===== src/rtl/sequence_counter.sv =====
// Sequence counter for the basic-computer control unit: a binary state count with a
// one-hot T decode used by the controller to sequence fetch and execute micro-operations.
module sequence_counter #(
  parameter int unsigned CNT_WIDTH = 4
) (
  input  logic                      clk,
  input  logic                      rst_n,
  input  logic                      CLR,
  input  logic                      INR,
  output logic [2**CNT_WIDTH-1:0]   T,
  output logic [CNT_WIDTH-1:0]      SC_VAL
);

  localparam int unsigned NumT = 2**CNT_WIDTH;

  logic [CNT_WIDTH-1:0] count_q, count_d;

  // Clear beats increment; increment wraps naturally at the register width.
  always_comb begin
    count_d = count_q;
    if (CLR) begin
      count_d = '0;
    end else if (INR) begin
      count_d = count_q + CNT_WIDTH'(1);
    end
  end

  always_ff @(posedge clk or negedge rst_n) begin
    if (!rst_n) begin
      count_q <= '0;
    end else begin
      count_q <= count_d;
    end
  end

  // Unregistered decode so T tracks the count in the same cycle, including during reset.
  always_comb begin
    T = NumT'(1) << count_q;
  end

  assign SC_VAL = count_q;

endmodule


===== config.mk =====
export PLATFORM = asap7
export DESIGN_NAME = sequence_counter
export DESIGN_NICKNAME = d
export VERILOG_FILES = /design/src/rtl/sequence_counter.sv
export SDC_FILE = /design/constraint.sdc
export NUM_CORES = 1
export LEC_CHECK = 0
export BUFFER_PORTS_ARGS = -buffer_cell BUFx2_ASAP7_75t_R
export CORE_AREA = 1.5 1.5 5.6 5.8
export CORNER = BC
export CTS_CLUSTER_DIAMETER = 20
export DETAILED_ROUTE_END_ITERATION = 12
export DIE_AREA = 0 0 7.1 7.3
export SKIP_LAST_GASP = 1
export SYNTH_ARGS = -nofsm -noshare
export SYNTH_HDL_FRONTEND = slang
export SYNTH_SLANG_ARGS = --single-unit

===== constraint.sdc =====
# times in ps, capacitances in fF
create_clock -name clk -period 160 [get_ports clk]
set_input_delay 8 -clock clk [delete_from_list [all_inputs] [get_ports clk]]
set_output_delay 8 -clock clk [all_outputs]
set_load 2 [all_outputs]

===== asap7_excerpts/config.mk =====
# Some lines of asap7/config.mk
# The design's config.mk overrides what is set with ?=.
export DONT_USE_CELLS          = *x1p*_ASAP7* *xp*_ASAP7*
export DONT_USE_CELLS          += SDF* ICG*
export PLACE_DENSITY ?= 0.60
export MIN_ROUTING_LAYER       ?= M2
export MIN_CLK_ROUTING_LAYER   ?= M4
export MAX_ROUTING_LAYER       ?= M7

===== asap7_excerpts/tech.lef =====
# Some lines of asap7/lef/asap7_tech_1x_201209.lef
LAYER M1
  TYPE ROUTING ;
  DIRECTION VERTICAL ;
  PITCH 0.036 ;
  WIDTH 0.018 ;
END M1
LAYER M2
  TYPE ROUTING ;
  DIRECTION HORIZONTAL ;
  WIDTH 0.018 ;
  PITCH 0.045 0.036 ;
END M2
LAYER M3
  TYPE ROUTING ;
  DIRECTION VERTICAL ;
  PITCH 0.036 ;
  WIDTH 0.018 ;
END M3
LAYER M4
  TYPE ROUTING ;
  DIRECTION HORIZONTAL ;
  PITCH 0.048 ;
  WIDTH 0.024 ;
END M4
LAYER M5
  TYPE ROUTING ;
  DIRECTION VERTICAL ;
  PITCH 0.048 ;
  WIDTH 0.024 ;
END M5
LAYER M6
  TYPE ROUTING ;
  DIRECTION HORIZONTAL ;
  PITCH 0.064 ;
  WIDTH 0.032 ;
END M6
LAYER M7
  TYPE ROUTING ;
  DIRECTION VERTICAL ;
  PITCH 0.064 ;
  WIDTH 0.032 ;
  TYPE ROUTING ;
  DIRECTION VERTICAL ;
END M7
# Some lines of asap7/lef/asap7sc7p5t_28_R_1x_220121a.lef
SITE asap7sc7p5t
  CLASS CORE ;
  SIZE 0.054 BY 0.270 ;
END asap7sc7p5t

===== asap7_excerpts/setRC.tcl =====
# Some lines of asap7/setRC.tcl
# Resistance in kohm and capacitance in fF, per um of wire. Final timing uses extracted values instead.
set_layer_rc -layer M2 -resistance 4.62311E-02 -capacitance 1.84542E-01
set_layer_rc -layer M3 -resistance 3.63251E-02 -capacitance 1.53955E-01
set_layer_rc -layer M4 -resistance 2.03083E-02 -capacitance 1.89434E-01
set_layer_rc -layer M5 -resistance 1.93005E-02 -capacitance 1.71593E-01
set_layer_rc -layer M6 -resistance 1.18619E-02 -capacitance 1.76146E-01
set_layer_rc -layer M7 -resistance 1.25311E-02 -capacitance 1.47030E-01
set_wire_rc -signal -resistance 3.23151E-02 -capacitance 1.73323E-01
set_wire_rc -clock -resistance 5.13971E-02 -capacitance 1.44549E-01

===== asap7_excerpts/cells.lib =====
/* Parts of the Liberty data used for synthesis and timing (excerpt, values as in the source).
   Cells: for some kinds of gate, the type with the most total area after synthesis (run 1). Some
   cells of the worst setup path after synthesis (run 1) are included. Some of that path's arcs have
   their delay table, with only the index points near the path's slews and loads. Of an arc's
   conditions, only those that set its delay on the path are kept. Further tables are examples, with
   their first few index points only. All files have the units and conditions of the first. Other
   cells, attributes and tables are omitted. */
/* asap7/lib/NLDM/asap7sc7p5t_AO_RVT_FF_nldm_211120.lib.gz */
library (asap7sc7p5t_AO_RVT_FF_nldm_211120) {
  delay_model : table_lookup;
  capacitive_load_unit (1,ff);
  leakage_power_unit : "1pW";
  time_unit : "1ps";
  voltage_unit : "1V";
  nom_temperature : 0;
  nom_voltage : 0.77;
  operating_conditions (PVT_0P77V_0C) {
    process : 1;
    temperature : 0;
    voltage : 0.77;
  }
  lu_table_template (delay_template_7x7_x1) {
    variable_1 : input_net_transition;
    variable_2 : total_output_net_capacitance;
  }
  cell (AO21x2_ASAP7_75t_R) {
    area : 0.10206;
    pin (Y) {
      direction : output;
      function : "(A1 * A2) + (B)";
      timing () {
        related_pin : "B";
        timing_sense : positive_unate;
        timing_type : combinational;
        when : "(!A1 * A2)";
        cell_rise (delay_template_7x7_x1) {
          index_1 ("10, 20");
          index_2 ("1.44, 2.88, 5.76");
          values ( \
            "13.3961, 15.6574, 19.7166", \
            "15.9764, 18.2653, 22.3374" \
          );
        }
      }
    }
    pin (A1) {
      direction : input;
      capacitance : 0.619635;
    }
    pin (A2) {
      direction : input;
      capacitance : 0.635558;
    }
    pin (B) {
      direction : input;
      capacitance : 0.635811;
    }
  }
}
/* asap7/lib/NLDM/asap7sc7p5t_INVBUF_RVT_FF_nldm_220122.lib.gz */
library (asap7sc7p5t_INVBUF_RVT_FF_nldm_211120) {
  lu_table_template (delay_template_7x7_x1) {
    variable_1 : input_net_transition;
    variable_2 : total_output_net_capacitance;
  }
  cell (BUFx6f_ASAP7_75t_R) {
    area : 0.1458;
    leakage_power () {
      value : 260.93;
    }
    pin (Y) {
      direction : output;
      function : "A";
      timing () {
        related_pin : "A";
        timing_sense : positive_unate;
        timing_type : combinational;
        cell_fall (delay_template_7x7_x1) {
          index_1 ("10, 20, 40");
          index_2 ("2.88, 5.76, 11.52");
          values ( \
            "13.3651, 14.9841, 17.745", \
            "16.4406, 18.0847, 20.795", \
            "20.8547, 22.59, 25.426" \
          );
        }
      }
    }
    pin (A) {
      direction : input;
      capacitance : 1.33316;
    }
  }
  cell (INVx2_ASAP7_75t_R) {
    area : 0.05832;
    leakage_power () {
      value : 65.2324;
    }
    pin (Y) {
      direction : output;
      function : "!A";
    }
    pin (A) {
      direction : input;
      capacitance : 1.32045;
    }
  }
}
/* asap7/lib/NLDM/asap7sc7p5t_SIMPLE_RVT_FF_nldm_211120.lib.gz */
library (asap7sc7p5t_SIMPLE_RVT_FF_nldm_250407) {
  lu_table_template (delay_template_7x7) {
    variable_1 : input_net_transition;
    variable_2 : total_output_net_capacitance;
  }
  power_lut_template (power_template_7x7) {
    variable_1 : input_transition_time;
    variable_2 : total_output_net_capacitance;
  }
  cell (AND3x1_ASAP7_75t_R) {
    area : 0.08748;
    cell_leakage_power : 64.4823;
    leakage_power () {
      value : 64.4823;
    }
    pin (Y) {
      direction : output;
      function : "(A * B * C)";
      internal_power () {
        related_pin : "C";
        rise_power (power_template_7x7) {
          index_1 ("5, 10, 20");
          index_2 ("0.72, 1.44, 2.88");
          values ( \
            "0.362125, 0.371959, 0.383826", \
            "0.351447, 0.361175, 0.373079", \
            "0.34154, 0.347904, 0.358508" \
          );
        }
      }
    }
    pin (A) {
      direction : input;
      capacitance : 0.653322;
    }
    pin (B) {
      direction : input;
      capacitance : 0.612447;
    }
    pin (C) {
      direction : input;
      capacitance : 0.645417;
    }
  }
  cell (NOR2x2_ASAP7_75t_R) {
    area : 0.1458;
    pin (Y) {
      direction : output;
      function : "(!A * !B)";
      timing () {
        related_pin : "A";
        timing_sense : negative_unate;
        timing_type : combinational;
        cell_rise (delay_template_7x7) {
          index_1 ("5, 10, 20, 40");
          index_2 ("2.88, 5.76");
          values ( \
            "8.7579, 12.5229", \
            "10.0268, 13.8147", \
            "11.9701, 16.1739", \
            "14.6001, 19.6314" \
          );
        }
      }
    }
    pin (A) {
      direction : input;
      capacitance : 2.10831;
    }
    pin (B) {
      direction : input;
      capacitance : 2.22658;
    }
  }
}
/* asap7/lib/NLDM/asap7sc7p5t_SEQ_RVT_FF_nldm_220123.lib */
library (asap7sc7p5t_SEQ_RVT_FF_nldm_220123) {
  lu_table_template (delay_template_7x7) {
    variable_1 : input_net_transition;
    variable_2 : total_output_net_capacitance;
  }
  power_lut_template (passive_power_template_7x1) {
    variable_1 : input_transition_time;
  }
  cell (DFFASRHQNx1_ASAP7_75t_R) {
    area : 0.37908;
    leakage_power () {
      value : 190.671;
    }
    pin (QN) {
      direction : output;
      function : "IQN";
      timing () {
        related_pin : "CLK";
        timing_sense : non_unate;
        timing_type : rising_edge;
        cell_fall (delay_template_7x7) {
          index_1 ("5, 10");
          index_2 ("0.72, 1.44, 2.88");
          values ( \
            "36.5224, 40.4407, 46.7566", \
            "38.0546, 41.9779, 48.2945" \
          );
        }
      }
    }
    pin (CLK) {
      direction : input;
      capacitance : 0.503152;
      internal_power () {
        when : "(!D * !RESETN * !SETN * !QN)";
        rise_power (passive_power_template_7x1) {
          index_1 ("5, 10");
          values ( \
            "0.3345, 0.32966" \
          );
        }
      }
    }
    pin (D) {
      direction : input;
      capacitance : 0.623429;
    }
    pin (RESETN) {
      direction : input;
      capacitance : 0.802909;
    }
    pin (SETN) {
      direction : input;
      capacitance : 1.16446;
    }
    ff (IQN,IQNN) {
      clear : "!SETN";
      clocked_on : "CLK";
      next_state : "!D";
      preset : "!RESETN";
    }
  }
}

# Cells and area after synthesis (run 1), for the excerpt's cell types
[synth_cells_by_type]
columns = ["lib_cell", "count", "area_um2"]
rows = [
  ["DFFASRHQNx1", 4, 1.516],
  ["AND3x1", 11, 0.962],
  ["BUFx6f", 2, 0.292],
  ["INVx2", 4, 0.233],
  ["NOR2x2", 1, 0.146],
  ["AO21x2", 1, 0.102],
  ["other types (13)", 25, 2.231],
  ["all cells", 48, 5.482],
]

# Worst setup path after synthesis (run 1), arc by arc
# OpenSTA, ideal clock, no wires.
[synth_path_start]
path_type = "register to register"
launch_clock_arrival_ps = 0.0
[synth_path_arcs]
columns = ["lib_cell", "pins", "edges", "in_slew_ps", "fanout", "load_cap_fF", "arc_delay_ps", "t_out_ps"]
rows = [
  ["DFFASRHQNx1", "CLK->QN", "rise->fall", 0.0, 1, 1.33, 38.3, 38.3],
  ["BUFx6f", "A->Y", "fall->fall", 18.3, 10, 8.85, 19.0, 57.3],
  ["NOR2x2", "A->Y", "fall->rise", 11.2, 6, 3.71, 11.4, 68.7],
  ["AND5x1", "E->Y", "rise->rise", 15.0, 1, 0.63, 30.2, 98.9],
  ["AO21x2", "B->Y", "rise->rise", 11.8, 1, 0.62, 12.6, 111.5],
]
[synth_path_end]
arrival_time_ps = 111.5
required_time_ps = 145.4
setup_slack_ps = 33.9

==> run_results.csv, run 1 <==
group,metric,value,unit
status,status,"complete, no violations",
layout,fillers,114,
timing,maxSlewHeadroom,89.36,%
job,cap_violations,0,
synthesis,yosys.area_share.xor_xnor,2.926,%
layout,largest_reg_flops,4,
synthesis,synth_comb_area_leader,"simple AND/OR/NAND/NOR gates",
setup_path,crit_slowest_cell,"DFFASRHQNx1",
floorplanning,row_count,15,
clock_tree,clkTransAtPathRegs,7,ps
layout,layout_commonest_cell,"BUFx2",
place,placement.io_buffers,23,
synthesis,avgSynthCellArea,0.1142,um^2
setup_path,cp_data_arrival_time,146,ps
floorplanning,core_area,16.40,um^2
global_routing,grt_pass1_wl,222,um
setup_path,ff2ff_path_depth,5,
setup_path,path_cells,"BUFx3, NOR2x2, AND3x1, BUFx2",
drt,first_iter_violations,0,
pwr,finalPower,112.8,uW
place,pre_cts_ws,15.18,ps
setup_path,cp_num_cells,4,
global_routing,grt_use_total,3.596,%
pwr,peakVddDrop,2.823,mV
setup_path,crit_path_max_incr_delay,50,ps
layout,syn_to_final_growth,69.15,%
clock_tree,clock_latency,25,ps
pwr,pwr-share-clk,34.6,%
floorplanning,start_util,33.42,%
floorplanning,dieArea,51.83,um^2
setup_path,path_delay_family,"flip-flops",
clock_tree,clk_path_buf_depth,2,
place,dp.cells,102,
place,place_congestion,0.5031,
layout,seq_area,1.516,um^2
synthesis,postSynthCellCount,48,
setup_path,path_buf_inv,2,
place,dp_hpwl,114,um
synthesis,synth-simple-area-share,46.54,%
synthesis,ys_seq_elements,4,
timing,rsz0062_at_grt,"no",
layout,drive_gt1_share,68.18,%
timing,hold_violations,0,
clock_tree,cts_buffers,3,
layout,layout.cells.non_filler,118,
timing,setup_viol,0,
floorplanning,die_width,7.100,um
timing,fin_ws,5.549,ps
clock_tree,post_cts_resized,0,
timing,setup_tns,0,ps
layout,diodes,0,
drt,antenna_left,0,
global_routing,grt_pass1_vias,557,
global_routing,grt_start_max_net_pins,9,
synthesis,synth_compound_area_share,7.181,%
timing,slew_violations,0,
setup_path,crit_fanout,6,
pwr,seqPwrFrac,24.9,%
synthesis,yosysSeqAreaShare,27.66,%
drt,first_pass_iters,1,
clock_tree,cts.htree.levels,1,
layout,multi_input_area,3.106,um^2
drt,dr_total_vias,588,
synthesis,yosysWarnings,1,
synthesis,synthAdderAreaFrac,0,%
drt,drc,0,
setup_path,critPathKind,"reg -> out",
floorplanning,pin_count,24,
clock_tree,cts_tree,"built",
drt,routed_via_density,4.983,
timing,min_period,154.5,ps
global_routing,gr-total-overflow,0,
pwr,p_per_area,12170,nW/um^2
synthesis,synth_area,5.482,um^2
pwr,p_sw,37.65,uW
timing,fmax,6.475,GHz
pwr,intPower,75.16,uW
clock_tree,cts.sinks,4,
pwr,p_sw_share,33.37,%
timing,min_period_over_period,96.53,%
drt,wl_per_cell,1.271,um
synthesis,synth_cell_types,19,
setup_path,cp.required,152,ps
pwr,p_leak,6.513,nW
floorplanning,die_h,7.300,um
timing,fin_skew,0.9146,ps
setup_path,cp-start-kind,"flop",
layout,fin_nets,94,
setup_path,endpoint_kind,"output port",
clock_tree,cts_root_buf,"BUFx2",
timing,tightest_slew,34.03,ps
layout,layout_common_cells,"BUFx2, AND3x1, AND2x2, BUFx3",
min_path,hold_path.class,"in -> reg",
pwr,power_frac_comb,40.5,%
min_path,worstHoldPathCells,3,
drt,drt_wl_total,150,um
## Yosys cell counts
master / instances / share of area (%)
INVx1: 2 / 1.6
AO21x1: 2 / 3.2
AND4x1: 1 / 1.9
AND5x1: 1 / 2.1
AO21x2: 1 / 1.9
NOR2x2: 1 / 2.7
BUFx4f: 1 / 2.1
BUFx6f: 2 / 5.3
OA211x2: 1 / 2.1
INVx2: 4 / 4.3
AND3x1: 11 / 18
OR3x1: 1 / 1.6
AND2x2: 10 / 16
XNOR2x2: 1 / 2.9
DFFASRHQNx1: 4 / 28
TIEHIx1: 1 / 0.80
OR2x2: 1 / 1.6
NOR2x1: 2 / 3.2
BUFx3: 1 / 1.6
## final timing paths
path,startpoint,end,slack [ps]
max,SC_VAL[1],T[7],6
min,CLR,SC_VAL[2],3
max reg2reg,SC_VAL[0],SC_VAL[3],13
min reg2reg,SC_VAL[3],SC_VAL[3],74
max in group asynchronous,rst_n,SC_VAL[0],137
min in group asynchronous,rst_n,SC_VAL[1],12
## metal layers
layer | track usage [%] | share of wire [%] | vias to the layer above | wire, um
M2 | 5.197 | 31 | 305 | 46
M4 | 0.1622 | 2.0 | 20 | 3
M5 | 3.562 | 11 | 0 | 16
M6 | 0 | 0 | 0 | 0
M1 | - | - | 231 | -
M3 | 8.575 | 56 | 32 | 84
M7 | 0 | 0 | - | 0
## timing repair
action	CTS	global route
hold buffers	3	0
setup buffers	10	0
endpoints found under the setup margin	8	0
hold endpoints to repair	4	0
## worst register-to-register path, delay by kind of cell, from the launching register on
family                 cells  stage delay (ps)
buffers and inverters      2               35
AND/OR/NAND/NOR            2               41
flip-flops                 1               49
AO/OA/AOI/OAI              1               18
## final cells by class
cell class	count	area share, %
Multi-Input combinational cell	33	33.49
Timing Repair Buffer	38	33.02
Sequential cell	4	16.35
Tap cell	30	9.434
Inverter	6	3.459
Clock buffer	3	2.358
Tie cell	4	1.887
## cells by family after synthesis
group	count (synthesis)
AO/OA/AOI/OAI	4
XOR/XNOR	1
buffers and inverters	10
flip-flops	4
other	1
AND/OR/NAND/NOR	28
## stage by stage
step	hold slack [ps]	cell area (um^2)	utilization [%]
6_report	3.249	9.273	56.53
5_1_grt	3.632	9.273	56.53
4_1_cts	2.905	9.273	56.53
3_5_place_dp	5.226	7.844	47.82
3_3_place_gp	4.916	7.844	47.82
2_1_floorplan	-8.904	5.613	-
## power by group through the flow
stage / clock, mW / combinational [mW] / sequential (mW)
2_1_floorplan: 0 / 0.0293 / 0.0270
3_3_place_gp: 0 / 0.0322 / 0.0322
3_5_place_dp: 0 / 0.0321 / 0.0322
4_1_cts: 0.0395 / 0.0457 / 0.0281
5_1_grt: 0.0415 / 0.0472 / 0.0283
6_report: 0.0390 / 0.0457 / 0.0281
No activity file was read; power rests on OpenSTA's default activity.
==> inputs of run 2 (changes only) <==
--- a/config.mk
+++ b/config.mk
@@ -6,11 +6,12 @@
 export NUM_CORES = 1
 export LEC_CHECK = 0
 export BUFFER_PORTS_ARGS = -buffer_cell BUFx2_ASAP7_75t_R
-export CORE_AREA = 1.5 1.5 5.6 5.8
+export CORE_AREA = 1.5 1.5 5.9 6.1
 export CORNER = BC
 export CTS_CLUSTER_DIAMETER = 20
 export DETAILED_ROUTE_END_ITERATION = 12
-export DIE_AREA = 0 0 7.1 7.3
+export DIE_AREA = 0 0 7.4 7.6
+export PLACE_DENSITY = 0.6
 export SKIP_LAST_GASP = 1
 export SYNTH_ARGS = -nofsm -noshare
 export SYNTH_HDL_FRONTEND = slang
==> run 2 against run 1 <==
  * Critical path type unchanged
  * Maximum frequency shrank 1.2%
  * Design area fell by 2.7%
  * Clock skew fell by 0.13 ps
  * Worst hold slack about the same
  * Global-route usage down 0.077 points
  * Clock-buffer cell count did not move
  * Largest cell class unchanged
  * Cell count shrank 2.5%
  * Sequential cell count is the same
  * Power is essentially flat
  * Setup slack got worse by 1.9 ps
  * Largest power group unchanged
  * Sequential share of layout area up 0.45 points
==> run_results.csv, run 2 (synthesis results as in run 1) <==
group,metric,value,unit
setup_path,reg2reg_slack,18,ps
place,dp.cells,104,
place,dp_hpwl,125.7,um
layout,layout.cells.non_filler,115,
drt,antenna_left,0,
drt,wl_per_cell,1.296,um
timing,maxSlewHeadroom,89.16,%
timing,min_period_over_period,97.73,%
place,placement.io_buffers,23,
timing,fin_ws,3.639,ps
global_routing,grt_pass1_wl,238,um
floorplanning,die_width,7.400,um
setup_path,endpoint_kind,"output port",
drt,drt_wl_total,149,um
clock_tree,cts.sinks,4,
layout,fin_nets,89,
global_routing,grt_use_total,3.519,%
clock_tree,cts.htree.levels,1,
layout,layout_commonest_cell,"BUFx2",
clock_tree,clk_path_buf_depth,2,
layout,largest_reg_flops,4,
job,cap_violations,0,
timing,setup_tns,0,ps
place,pre_cts_ws,13.72,ps
setup_path,cp.required,152,ps
min_path,hold_path.class,"in -> reg",
global_routing,grt_pass1_vias,590,
timing,tightest_slew,34.69,ps
floorplanning,dieArea,56.24,um^2
timing,fmax,6.395,GHz
place,place_congestion,0.5209,
setup_path,cp-start-kind,"flop",
timing,hold_violations,0,
floorplanning,die_h,7.600,um
floorplanning,start_util,29.01,%
layout,layout_common_cells,"BUFx2, AND3x1, AND2x2",
setup_path,startpoint,"SC_VAL[2]",
clock_tree,clock_latency,25,ps
clock_tree,clkTransAtPathRegs,7,ps
setup_path,critPathKind,"reg -> out",
timing,fin_skew,0.7835,ps
setup_path,crit_fanout,8,
setup_path,crit-reg2reg-capture,"SC_VAL[3]",
setup_path,endpoint,"T[4]",
clock_tree,cts_buffers,3,
timing,setup_viol,0,
layout,fillers,126,
drt,routed_via_density,4.757,
layout,diodes,0,
global_routing,gr-total-overflow,0,
floorplanning,core_area,18.90,um^2
timing,min_period,156.4,ps
global_routing,grt_start_max_net_pins,10,
drt,drc,0,
drt,first_iter_violations,9,
floorplanning,pin_count,24,
setup_path,ff2ff_path_depth,4,
pwr,peakVddDrop,3.706,mV
drt,dr_total_vias,547,
clock_tree,cts_tree,"built",
layout,drive_gt1_share,66.27,%
floorplanning,row_count,16,
timing,slew_violations,0,
setup_path,timing.rr.start,"SC_VAL[0]",
setup_path,cp_data_arrival_time,148,ps
pwr,p_per_area,12500,nW/um^2
layout,syn_to_final_growth,64.63,%
pwr,p_leak,6.034,nW
drt,first_pass_iters,2,
clock_tree,cts_root_buf,"BUFx2",
timing,rsz0062_at_grt,"no",
status,status,"complete, no violations",
-- run 2: cell types whose count changed in the layout (fill, tap and decap cells not counted) --
| cell | change |
|---|---|
| BUFx3 | -7 |
| INVx3 | +1 |
| INVx2 | -1 |
| BUFx6f | +2 |
-- run 2: routing by layer --
layer | GRT usage (%) | routed length (um) | part of all wire [%]
M2 | 5.263 | 46 | 31
M3 | 7.938 | 82 | 55
M4 | 0.8547 | 8 | 5.4
M5 | 2.897 | 12 | 8.1
M6 | 0 | 0 | 0
M7 | 0 | 0 | 0
-- run 2: worst min-delay path by stage --
| stage | from | endpoint | slack (ps) | depth (start not counted) |
|---|---|---|---|---|
| finish | CLR | SC_VAL[2] | 3 | 3 |
| global route | CLR | SC_VAL[3] | 5 | 3 |
| CTS | CLR | SC_VAL[2] | 3 | 3 |
| detailed placement | rst_n | SC_VAL[2] | 6 | 1 |
| global placement | rst_n | SC_VAL[3] | 6 | 1 |
| floorplan | rst_n | SC_VAL[0] | -9 | 0 |
-- run 2: power breakdown --
group / total (mW) / switching, mW / internal (mW)
registers: 0.0277 / 0.00193 / 0.0257
logic: 0.0465 / 0.0214 / 0.0250
clock network: 0.0387 / 0.0141 / 0.0246
-- run 2: area by class of cell --
class                           count  area, um^2  area share, %
Multi-Input combinational cell     33       3.106          34.41
Timing Repair Buffer               33       2.741          30.37
Sequential cell                     4       1.516          16.80
Tap cell                           32      0.9331          10.34
Inverter                            6      0.3353          3.716
Clock buffer                        3      0.2187          2.423
Tie cell                            4      0.1750          1.939
-- run 2: critical path: stages, from the launching register on --
cell and delay (ps):
DFFASRHQNx1 44, BUFx6f 19, INVx3 8, AND2x2 17, AND3x1 18, BUFx2 15
-- run 2: timing repair --
action | 4_1_cts | 5_1_grt
setup endpoints to repair | 7 | 1
setup buffers | 5 | 0
pin swaps | 0 | 0
hold buffers | 3 | 0
endpoints found under the hold margin | 4 | 0
gates cloned | 0 | 0
resized for setup | 0 | 1
-- run 2: stage by stage --
step / cell area [um^2] / hold WS [ps] / power [mW] / utilization [%]
floorplan: 5.613 / -8.904 / 0.05630 / -
detailed placement: 7.902 / 5.690 / 0.06478 / 41.82
global route: 9.025 / 4.555 / 0.1176 / 47.76
finish: 9.025 / 3.223 / 0.1128 / 47.76
CTS: 9.010 / 3.164 / 0.1140 / 47.69
global placement: 7.902 / 5.678 / 0.06464 / 41.82
==> inputs of run 3 (changes only) <==
--- a/config.mk
+++ b/config.mk
@@ -6,12 +6,12 @@
 export NUM_CORES = 1
 export LEC_CHECK = 0
 export BUFFER_PORTS_ARGS = -buffer_cell BUFx2_ASAP7_75t_R
-export CORE_AREA = 1.5 1.5 5.9 6.1
+export CORE_AREA = 1.5 1.5 5.6 5.8
 export CORNER = BC
 export CTS_CLUSTER_DIAMETER = 20
 export DETAILED_ROUTE_END_ITERATION = 12
-export DIE_AREA = 0 0 7.4 7.6
-export PLACE_DENSITY = 0.6
+export DIE_AREA = 0 0 7.1 7.3
+export PLACE_DENSITY = 0.66
 export SKIP_LAST_GASP = 1
 export SYNTH_ARGS = -nofsm -noshare
 export SYNTH_HDL_FRONTEND = slang
==> run 3 against run 2 <==
  * Core utilization up 6.4 points
  * Cell count down 0.87%
  * Sequential power up 2%
  * Setup slack better by 3.2 ps
  * Maximum frequency up 2.1%
  * Combinational power down 8.8%
  * First-iteration DRC count up 56%
  * Non-clock buffer count up 1
  * Sequential cell count unchanged
  * Worst hold slack worse by 3.0 ps
  * Sequential share of layout area up 0.28 points
  * Critical path depth down 1
==> run_results.csv, run 3 (synthesis results as in run 1) <==
group,metric,value,unit
global_routing,grt_start_max_net_pins,10,
timing,min_period,153.1,ps
setup_path,critPathKind,"reg -> out",
pwr,finalPower,108.9,uW
drt,antenna_left,0,
timing,min_period_over_period,95.70,%
timing,tightest_slew,37.62,ps
setup_path,cp_data_arrival_time,145,ps
drt,drc,0,
timing,rsz0062_at_grt,"no",
setup_path,cp.required,152,ps
clock_tree,clk_path_buf_depth,2,
place,place_congestion,0.4890,
drt,routed_via_density,4.640,
pwr,p_leak,5.912,nW
drt,first_pass_iters,2,
floorplanning,pin_count,24,
layout,diodes,0,
floorplanning,die_width,7.100,um
layout,multi_input_area,3.106,um^2
layout,fillers,112,
layout,seq_area,1.516,um^2
clock_tree,clkTransAtPathRegs,7,ps
global_routing,grt_pass1_vias,505,
timing,hold_violations,0,
drt,dr_total_vias,529,
layout,design_area,8.879,um^2
setup_path,endpoint_kind,"output port",
clock_tree,cts_tree,"built",
setup_path,timing.rr.start,"SC_VAL[0]",
floorplanning,start_util,33.42,%
floorplanning,core_area,16.40,um^2
setup_path,crit-reg2reg-capture,"SC_VAL[3]",
place,placed_area,7.844,um^2
floorplanning,die_h,7.300,um
pwr,peakVddDrop,3.171,mV
drt,drt_wl_total,143,um
setup_path,ff2ff_path_depth,4,
clock_tree,clock_latency,25,ps
timing,maxSlewHeadroom,88.24,%
layout,drive_gt1_share,66.67,%
timing,fmax,6.531,GHz
status,status,"complete, no violations",
place,pre_cts_ws,16.21,ps
timing,setup_tns,0,ps
setup_path,crit_slowest_cell,"DFFASRHQNx1",
pwr,p_per_area,12260,nW/um^2
drt,first_iter_violations,14,
clock_tree,cts.sinks,4,
job,cap_violations,0,
setup_path,crit_fanout,6,
timing,fin_skew,0.6891,ps
timing,fin_ws,6.877,ps
global_routing,gr-total-overflow,0,
setup_path,crit_path_max_incr_delay,52,ps
layout,layout.cells.non_filler,114,
global_routing,grt_pass1_wl,227,um
timing,slew_violations,0,
global_routing,grt_use_total,3.583,%
layout,layout_commonest_cell,"BUFx2",
layout,largest_reg_flops,4,
floorplanning,dieArea,51.83,um^2
place,placement.io_buffers,23,
clock_tree,cts_buffers,3,
place,dp.cells,102,
setup_path,path_cells,"BUFx3, NOR2x2, AND3x1, BUFx2",
floorplanning,row_count,15,
clock_tree,cts_root_buf,"BUFx2",
setup_path,cp-start-kind,"flop",
timing,holdWs,0.1984,ps
min_path,hold_path.class,"in -> async",
timing,setup_viol,0,
layout,syn_to_final_growth,61.97,%
layout,fin_util,54.13,%
layout,fin_nets,90,
setup_path,reg2reg_slack,15,ps
drt,wl_per_cell,1.254,um
clock_tree,cts.htree.levels,1,
layout,layout_common_cells,"BUFx2, AND3x1, AND2x2",
place,dp_hpwl,115.8,um
## run 3: cell types whose count changed in the layout (fill, tap and decap cells not counted)
cell,before,now
BUFx2,29,28
BUFx3,3,8
BUFx6f,4,1
INVx2,3,4
INVx3,1,0
## run 3: worst max path at each step
stage,from,endpoint,slack [ps],cells after the start
3_3_place_gp,SC_VAL[1],SC_VAL[3],18,3
5_1_grt,SC_VAL[0],T[11],1,4
6_report,SC_VAL[0],T[11],7,4
4_1_cts,SC_VAL[0],T[1],3,4
2_1_floorplan,SC_VAL[0],SC_VAL[3],34,4
3_5_place_dp,SC_VAL[1],SC_VAL[3],16,3
## run 3: timing repair
action / 4_1_cts / 5_1_grt
setup endpoints to repair: 8 / 1
endpoints found under the hold margin: 4 / 0
setup buffers: 6 / 1
gates resized for setup: 0 / 0
hold buffers: 2 / 0
## run 3: layout make-up
| type | instances | area share, % |
|---|---|---|
| inverters | 6 | 3.612 |
| well taps | 30 | 9.852 |
| clock buffers | 3 | 2.463 |
| tie cells | 4 | 1.970 |
| repair buffers | 34 | 30.05 |
| multi-input cells | 33 | 34.98 |
| flip-flops and latches | 4 | 17.08 |
## run 3: report_power, final
| part | internal [mW] | total [mW] | leakage, nW | switching, mW |
|---|---|---|---|---|
| sequential | 0.0257 | 0.0283 | 0.413 | 0.00254 |
| clock | 0.0246 | 0.0382 | 0.130 | 0.0136 |
| combinational | 0.0228 | 0.0424 | 5.37 | 0.0196 |
| total | 0.0732 | 0.109 | 5.91 | 0.0357 |
## run 3: layer usage
layer,global-route usage [%],share of wire [%],wire length [um],vias to the layer above
M7,0,0,0,-
M6,0,0,0,0
M5,2.036,4.2,6,0
M4,2.190,11,16,8
M3,6.368,41,58,30
M2,7.098,42,60,268
M1,-,-,-,223
## run 3: critical path, delay by kind of cell, from the launching register on
family        cells  cell delay, ps
buf+inv           2              36
flops             1              52
simple gates      2              31
